--- src/rtl/binary_to_gray.sv ---
// Registered binary-to-Gray converter.
// A WIDTH-bit binary word is sampled on every rising edge of i_clk and its
// reflected Gray code appears on o_gray one clock later. No input handshake:
// a new word is accepted every cycle, so throughput is one word per clock.
// o_valid rises on the first converting edge after reset and stays high
// until the next reset, telling downstream logic that o_gray is meaningful.
// Both outputs come straight from flops, so there is no combinational path
// from any input to any output.
module binary_to_gray #(
  parameter int WIDTH = 4
) (
  input  logic             i_clk,
  input  logic             i_rst,
  input  logic [WIDTH-1:0] i_binary,
  output logic [WIDTH-1:0] o_gray,
  output logic             o_valid
);

  logic [WIDTH-1:0] gray_next;

  // Gray encoding: MSB passes through, each lower bit is the XOR of itself
  // and its upper neighbour (same as i_binary ^ (i_binary >> 1)).
  always_comb begin
    gray_next = '0;
    gray_next[WIDTH-1] = i_binary[WIDTH-1];
    for (int k = WIDTH - 2; k >= 0; k--) begin
      gray_next[k] = i_binary[k+1] ^ i_binary[k];
    end
  end

  // Output register; reset has priority and clears both the code and valid.
  always_ff @(posedge i_clk) begin
    if (i_rst) begin
      o_gray  <= '0;
      o_valid <= 1'b0;
    end else begin
      o_gray  <= gray_next;
      o_valid <= 1'b1;
    end
  end

endmodule

--- config.mk ---
export PLATFORM = ihp-sg13g2
export DESIGN_NAME = binary_to_gray
export DESIGN_NICKNAME = d
export VERILOG_FILES = /design/src/rtl/binary_to_gray.sv
export SDC_FILE = /design/constraint.sdc
export NUM_CORES = 1
export LEC_CHECK = 0
export ABC_AREA = 1
export BUFFER_PORTS_ARGS = -buffer_cell sg13g2_buf_4
export CORE_AREA = 18 18 81 84
export CTS_CLUSTER_SIZE = 6
export DETAILED_ROUTE_END_ITERATION = 7
export DIE_AREA = 0 0 99 102
export GPL_ROUTABILITY_DRIVEN = 1
export PLACE_DENSITY = 0.33
export SLEW_MARGIN = 20
export SYNTH_ARGS = -nofsm -noshare
export SYNTH_HDL_FRONTEND = slang
export SYNTH_SLANG_ARGS = --single-unit
--- constraint.sdc ---
create_clock -name i_clk -period 0.8 [get_ports i_clk]
set_input_delay 0.12 -clock i_clk [delete_from_list [all_inputs] [get_ports i_clk]]
set_output_delay 0.12 -clock i_clk [all_outputs]
set_load 0.03 [all_outputs]
==> flow_summary.yaml, run 1 <==
floorplanning:
  ios: 11
  die_width_um: 99
  core_um2: 4010
  tap-cell-count: 0
  die-area_um2: 10100
  start_util_pct: 9.68
  fp-row-count: 17
  fp.dieH_um: 102
global_routing:
  overflow: 0
  grt_pass1_wl_um: 1040
  grt_pass1_vias: 168
  grt_max_degree: 5
  antenna_found_initial: 0
  grt_use_total_pct: 1.17
clocking:
  ctsHoldBuffers: 0
  cts_made_buffers: 3
  clk_pin_slew_ns: 0.04
  htree_levels: 1
  clockRootBuffer: "buf_2"
  cts_resized: 0
  clockBufferDepth: 2
  cts_tree: "built"
  postCtsSetupBuffers: 0
  cts_num_sinks: 5
placement:
  placedCellCount: 34
  post-dp-hpwl_um: 622
  port_buffers: 10
  gp_congestion: 0.451
power:
  p_sw_w: 0.000102
  peakVddDrop_uv: 1700
  internal-power_w: 0.000462
  power_frac_clock_pct: 24.9
  total_leakage_power_nw: 214
  powerDensity_nw_per_um2: 949
  pwr-share-seq_pct: 62.6
  power_frac_comb_pct: 12.5
  swShare_pct: 18.1
yosys:
  synth_flop_cell: "dfrbpq_1"
  synthCells: 20
  syn_avg_cell_area_um2: 19.4
  ys_types: 8
  synth_area_um2: 388
  synth_warnings: 1
  synth-seq-cells: 5
  ys_seq_area_share_pct: 63.1
  yosysTopAreaCellShare_pct: 63.1
  netlist_top_cells_area: "dfrbpq_1 63%, nand2_2 14%, nor2_1 9.3%"
  synthTopCellsByCount: "5 x dfrbpq_1, 5 x nand2_2, 5 x nor2_1"
  synth.largest_area_cell: "dfrbpq_1"
detailed_routing:
  viasPerCell: 4.18
  route.final.wire_length_um: 716
  detail_route.wl_per_cell_um: 18.8
  dr_total_vias: 159
  antenna_left: 0
  drc: 0
  initialDrtViolationCount: 6
  firstDrtPassIters: 2
sta:
  finalSetupTns_ns: 0
  slew_headroom_pct: 97.0
  drv_fanout: 0
  drv_slew: 0
  fin_crit_ns: 0.543
  fmax_mhz: 1840
  rsz0062_at_grt: "no"
  hold_ws_ns: 0.119
  period_share_pct: 67.9
  hold_viol_final: 0
  setup_violations: 0
  tightestPinTransition_ns: 0.0744
setup_path:
  path_cells: "buf_4"
  worstPathArrival_ns: 0.42
  end_kind: "primary output"
  worstPathMaxFanout: 1
  critPathKind: "flip-flop to primary output"
  critPathBufInv: 1
  cpMaxStageDelayCell: "dfrbpq_1"
  critical_path.max_stage_delay_ns: 0.18
  cpLargestDelayFamily: "flip-flops"
  cp-start-kind: "flip-flop"
  cp.required_ns: 0.68
cells_and_area:
  drive_above_1_share_pct: 52.6
  area_growth_pct: 53.3
  fillers: 309
  final_cells: 38
  fin_nets: 45
  final_util_pct: 14.8
  diodes: 0
flow_run:
  max_cap_viol_count: 0
status:
  outcome: "completed"
min_path:
  hold_class: "input port to flip-flop"
cell type report:
type	count	area [um^2]	share of cell area (%)
inverters	1	18.1	3.05
multi-input cells	13	118	19.8
clock buffers	3	27.2	4.57
tie cells	5	36.3	6.10
repair buffers	10	145	24.4
clock inverters	1	5.44	0.915
flip-flops and latches	5	245	41.2
layer usage:
metal | vias to the layer above | share of wire, % | track usage (%) | wire length (um)
Metal1 | 93 | - | - | -
Metal2 | 66 | 53 | 2.77 | 379
Metal3 | 0 | 47 | 1.97 | 337
Metal4 | 0 | 0 | 0 | 0
Metal5 | - | 0 | 0 | 0
state kept, by name (all words and copies together) (netlist names):
signal / cells
o_gray: 4
o_valid: 1
kinds of logic (layout without fill, tap and decap cells):
group	after synthesis	after routing	share of synthesized area [%]
other	1	5	1.87
buffers and inverters	1	15	4.67
AND/OR/NAND/NOR	13	13	30.4
flip-flops	5	5	63.1
path summary, 6_finish.rpt:
kind,startpoint,endpoint,depth (start not counted)
hold / removal,i_rst,o_valid$_DFF_P_,2
setup / recovery,o_valid$_DFF_P_,o_valid,1
metrics by stage:
step | setup slack [ns] | cell area [um^2] | power (W)
2_1_floorplan | 0.449 | 417 | 0.000388
3_3_place_gp | 0.351 | 562 | 0.000428
3_5_place_dp | 0.341 | 562 | 0.000429
4_1_cts | 0.245 | 595 | 0.000572
5_1_grt | 0.217 | 595 | 0.000590
6_report | 0.257 | 595 | 0.000565
cells in the final DEF, fill, tap and decap left out, drive strengths merged:
| cell type | count |
|---|---|
| buf | 13 |
| dfrbpq | 5 |
| inv | 2 |
| nand2 | 6 |
| nor2 | 6 |
| nor2b | 1 |
| tiehi | 5 |
power by group through the flow:
stage                     Sequential, W  Clock (W)  Combinational (W)
after floorplan                0.000371          0          0.0000173
after global placement         0.000357          0          0.0000716
after detailed placement       0.000357          0          0.0000720
after CTS                      0.000353   0.000146          0.0000725
after global routing           0.000354   0.000160          0.0000765
final                          0.000353   0.000140          0.0000706
(Power assumes the default switching activity.)
==> inputs of run 2 (changes only) <==
Settings changed: PLACE_DENSITY 0.33 to 0.32.
==> flow_summary.yaml, run 2 (same netlist as run 1, synthesis figures left out) <==
status:
  outcome: "completed"
sta:
  hold_viol_final: 0
  fin_crit_ns: 0.543
  fmax_mhz: 1840
  hold_ws_ns: 0.119
  drv_slew: 0
  period_share_pct: 67.9
  setup_violations: 0
  slew_headroom_pct: 97.3
  rsz0062_at_grt: "no"
  drv_fanout: 0
  tightestPinTransition_ns: 0.0668
  finalSetupTns_ns: 0
setup_path:
  cpLargestDelayFamily: "flip-flops"
  worstPathArrival_ns: 0.42
  end_kind: "primary output"
  cpMaxStageDelayCell: "dfrbpq_1"
  critPathBufInv: 1
  worstPathMaxFanout: 1
  cp.required_ns: 0.68
  critPathKind: "flip-flop to primary output"
  path_cells: "buf_4"
  critical_path.max_stage_delay_ns: 0.18
  cp-start-kind: "flip-flop"
floorplanning:
  ios: 11
  fp-row-count: 17
  tap-cell-count: 0
  start_util_pct: 9.68
  fp.dieH_um: 102
  die_width_um: 99
  core_um2: 4010
  die-area_um2: 10100
power:
  pwr-share-seq_pct: 62.6
  total_leakage_power_nw: 214
  power_frac_clock_pct: 25.0
  p_sw_w: 0.000102
  internal-power_w: 0.000462
  peakVddDrop_uv: 1050
  swShare_pct: 18.1
  powerDensity_nw_per_um2: 949
  power_frac_comb_pct: 12.4
clocking:
  clk_pin_slew_ns: 0.04
  htree_levels: 1
  clockBufferDepth: 2
  cts_resized: 0
  cts_tree: "built"
  clockRootBuffer: "buf_2"
  cts_num_sinks: 5
  cts_made_buffers: 3
  postCtsSetupBuffers: 0
  ctsHoldBuffers: 0
global_routing:
  overflow: 0
  grt_use_total_pct: 1.25
  grt_max_degree: 5
  grt_pass1_vias: 172
  grt_pass1_wl_um: 1090
  antenna_found_initial: 0
cells_and_area:
  fin_nets: 45
  largest-register: "o_gray"
  largest_register_ffs: 4
  area_growth_pct: 53.3
  diodes: 0
  final_common_cell: "buf_4"
  reg_top3: "o_gray: 4 flops, o_valid: 1 flops"
  final_area_um2: 595
  layout_common_cells: "10 x buf_4, 5 x nor2_1, 5 x nand2_2, 5 x dfrbpq_1, 5 x tiehi"
  drive_above_1_share_pct: 52.6
  fillers: 305
min_path:
  hold_class: "input port to flip-flop"
detailed_routing:
  antenna_left: 0
  wl_metal4_um: 0
  firstDrtPassIters: 2
  route.final.wire_length_um: 716
  detail_route.wl_per_cell_um: 18.8
  metal3_length_um: 328
  route.layer.metal2.wl_um: 388
  initialDrtViolationCount: 23
  viasPerCell: 4.00
  highest_layer: "Metal3"
  dr_total_vias: 152
  drc: 0
placement:
  gp_congestion: 0.452
  port_buffers: 10
  dpl_cell_area_um2: 562
  post-dp-hpwl_um: 622
flow_run:
  max_cap_viol_count: 0
==> run 2: layer usage <==
metal / track usage, % / vias up
Metal1: - / 93
Metal2: 3.15 / 59
Metal3: 1.97 / 0
Metal4: 0 / 0
Metal5: 0 / -
==> run 2: final timing paths <==
check | start | to | slack (ns) | cells after the start
max | o_valid$_DFF_P_ | o_valid | 0.26 | 1
min | i_rst | o_valid$_DFF_P_ | 0.12 | 2
==> run 2: layout make-up <==
class	count	area, um^2	area share [%]
Timing Repair Buffer	10	145	24.4
Clock inverter	1	5.44	0.915
Clock buffer	3	27.2	4.57
Sequential cell	5	245	41.2
Multi-Input combinational cell	13	118	19.8
Tie cell	5	36.3	6.10
Inverter	1	18.1	3.05
==> run 2: power groups by stage <==
stage               sequential [W]  combinational (W)  clock (W)
finish                    0.000353          0.0000701   0.000141
global route              0.000354          0.0000760   0.000172
CTS                       0.000353          0.0000721   0.000146
detailed placement        0.000357          0.0000720          0
floorplan                 0.000371          0.0000173          0
global placement          0.000357          0.0000712          0
==> run 2: through the flow <==
stage          total power [W]  std cells  worst slack (ns)  utilization, %
6_report              0.000565         38             0.257            14.8
5_1_grt               0.000602         38             0.202            14.8
4_1_cts               0.000572         38             0.246            14.8
3_5_place_dp          0.000429         34             0.355            14.0
3_3_place_gp          0.000428         34             0.353            14.0
2_1_floorplan         0.000388         24             0.449               -
==> inputs of run 3 (changes only) <==
Settings changed: ABC_AREA 1 to 0, PLACE_DENSITY 0.32 to 0.3.
==> flow_summary.yaml, run 3 <==
setup_path:
  end_kind: "primary output"
  cp.required_ns: 0.68
  startpoint: "o_gray[1]$_SDFF_PP0_"
  cpLargestDelayFamily: "flip-flops"
  critPathBufInv: 1
  path_cells: "buf_4"
  cpMaxStageDelayCell: "dfrbpq_1"
  critical_path.max_stage_delay_ns: 0.18
  worstPathArrival_ns: 0.43
  worstPathMaxFanout: 1
  critPathKind: "flip-flop to primary output"
  cp-start-kind: "flip-flop"
global_routing:
  grt_pass1_vias: 169
  antenna_found_initial: 0
  grt_pass1_wl_um: 1170
  grt_max_degree: 6
  grt_use_total_pct: 1.22
  overflow: 0
cells_and_area:
  fin_nets: 39
  final_common_cell: "buf_4"
  final_area_um2: 539
  drive_above_1_share_pct: 40.6
  largest-register: "o_gray"
  reg_top3: "o_gray: 4 flops, o_valid: 1 flops"
  layout_common_cells: "10 x buf_4, 5 x dfrbpq_1, 5 x tiehi"
  largest_register_ffs: 4
  area_growth_pct: 62.3
  fillers: 302
  diodes: 0
min_path:
  hold_class: "input port to flip-flop"
  hp-start: "i_rst"
  holdPathEnd: "o_gray[0]$_SDFF_PP0_"
  whs_path_depth: 2
sta:
  fmax_mhz: 1810
  slew_headroom_pct: 97.3
  rsz0062_at_grt: "no"
  drv_fanout: 0
  setup_violations: 0
  hold_viol_final: 0
  period_share_pct: 68.9
  fin_crit_ns: 0.551
  tightestPinTransition_ns: 0.0681
  finalSetupTns_ns: 0
  drv_slew: 0
yosys:
  synthTopCellsByCount: "5 x dfrbpq_1, 3 x nor2_1, 3 x xnor2_1"
  synthCells: 14
  yosysTopAreaCellShare_pct: 73.8
  syn_avg_cell_area_um2: 23.7
  synth-seq-cells: 5
  ys_seq_area_share_pct: 73.8
  ys_types: 6
  synth_flop_cell: "dfrbpq_1"
  synth_most_common_cell: "dfrbpq_1"
  synth.largest_area_cell: "dfrbpq_1"
  netlist_top_cells_area: "dfrbpq_1 74%, xnor2_1 13%, nor2_1 6.6%"
  synth_area_um2: 332
  synth_warnings: 1
floorplanning:
  die-area_um2: 10100
  fp.dieH_um: 102
  core_um2: 4010
  ios: 11
  start_util_pct: 8.28
  tap-cell-count: 0
  die_width_um: 99
  fp-row-count: 17
detailed_routing:
  route.final.wire_length_um: 703
  viasPerCell: 4.31
  firstDrtPassIters: 2
  antenna_left: 0
  dr_total_vias: 138
  detail_route.wl_per_cell_um: 22.0
  drc: 0
  initialDrtViolationCount: 2
placement:
  gp_congestion: 0.509
  dpl_cell_area_um2: 506
  port_buffers: 10
clocking:
  clockBufferDepth: 2
  cts_made_buffers: 3
  cts_tree: "built"
  clk_pin_slew_ns: 0.04
  postCtsSetupBuffers: 0
  cts_num_sinks: 5
  htree_levels: 1
  ctsHoldBuffers: 0
  cts_resized: 0
  clockRootBuffer: "buf_2"
power:
  powerDensity_nw_per_um2: 1040
  total_leakage_power_nw: 218
  peakVddDrop_uv: 1570
flow_run:
  max_cap_viol_count: 0
status:
  outcome: "completed"
==> run 3: cell count changes after synthesis <==
cell     delta
nor2_2      -1
inv_8       -1
nor2_1      -2
nand2_1     -1
nand2_2     -5
inv_1       +1
xnor2_1     +3
==> run 3: worst max path at each step <==
stage,endpoint,depth (start not counted)
finish,o_gray[1],1
global route,o_gray[0],1
CTS,o_gray[1],1
detailed placement,o_gray[1]$_SDFF_PP0_,3
global placement,o_gray[2]$_SDFF_PP0_,3
floorplan,o_gray[0]$_SDFF_PP0_,2
==> run 3: power by group <==
group / internal [W] / switching (W)
Clock: 0.0000772 / 0.0000610
Sequential: 0.000354 / 0.00000342
Combinational: 0.0000339 / 0.0000320
==> run 3: cells by family after synthesis <==
kind of cell / Yosys count / synth area share (%)
xor+xnor: 3 / 13.1
other cells: 1 / 2.19
simple gates: 4 / 9.29
buf+inv: 1 / 1.64
flops: 5 / 73.8
==> run 3: layout make-up <==
| class | count | area [um^2] | share of cell area [%] |
|---|---|---|---|
| Clock buffer | 3 | 27.2 | 5.05 |
| Clock inverter | 1 | 5.44 | 1.01 |
| Inverter | 1 | 5.44 | 1.01 |
| Multi-Input combinational cell | 7 | 74.4 | 13.8 |
| Sequential cell | 5 | 245 | 45.5 |
| Tie cell | 5 | 36.3 | 6.73 |
| Timing Repair Buffer | 10 | 145 | 26.9 |
==> run 3: stage by stage <==
step	utilization (%)	total power, W	cells	hold WS [ns]	setup slack (ns)
after global placement	12.6	0.000428	28	0.268	0.348
after global routing	13.4	0.000596	32	0.114	0.201
after CTS	13.4	0.000568	32	0.121	0.237
final	13.4	0.000561	32	0.121	0.249
after floorplan	-	0.000387	18	0.171	0.444
after detailed placement	12.6	0.000428	28	0.272	0.353
==> run 3: layer usage <==
| metal | up-vias | routed length, um | part of all wire, % | GRT usage (%) |
|---|---|---|---|---|
| Metal5 | - | 0 | 0 | 0 |
| Metal4 | 0 | 0 | 0 | 0 |
| Metal3 | 0 | 475 | 68 | 2.86 |
| Metal2 | 63 | 227 | 32 | 1.88 |
| Metal1 | 75 | - | - | - |
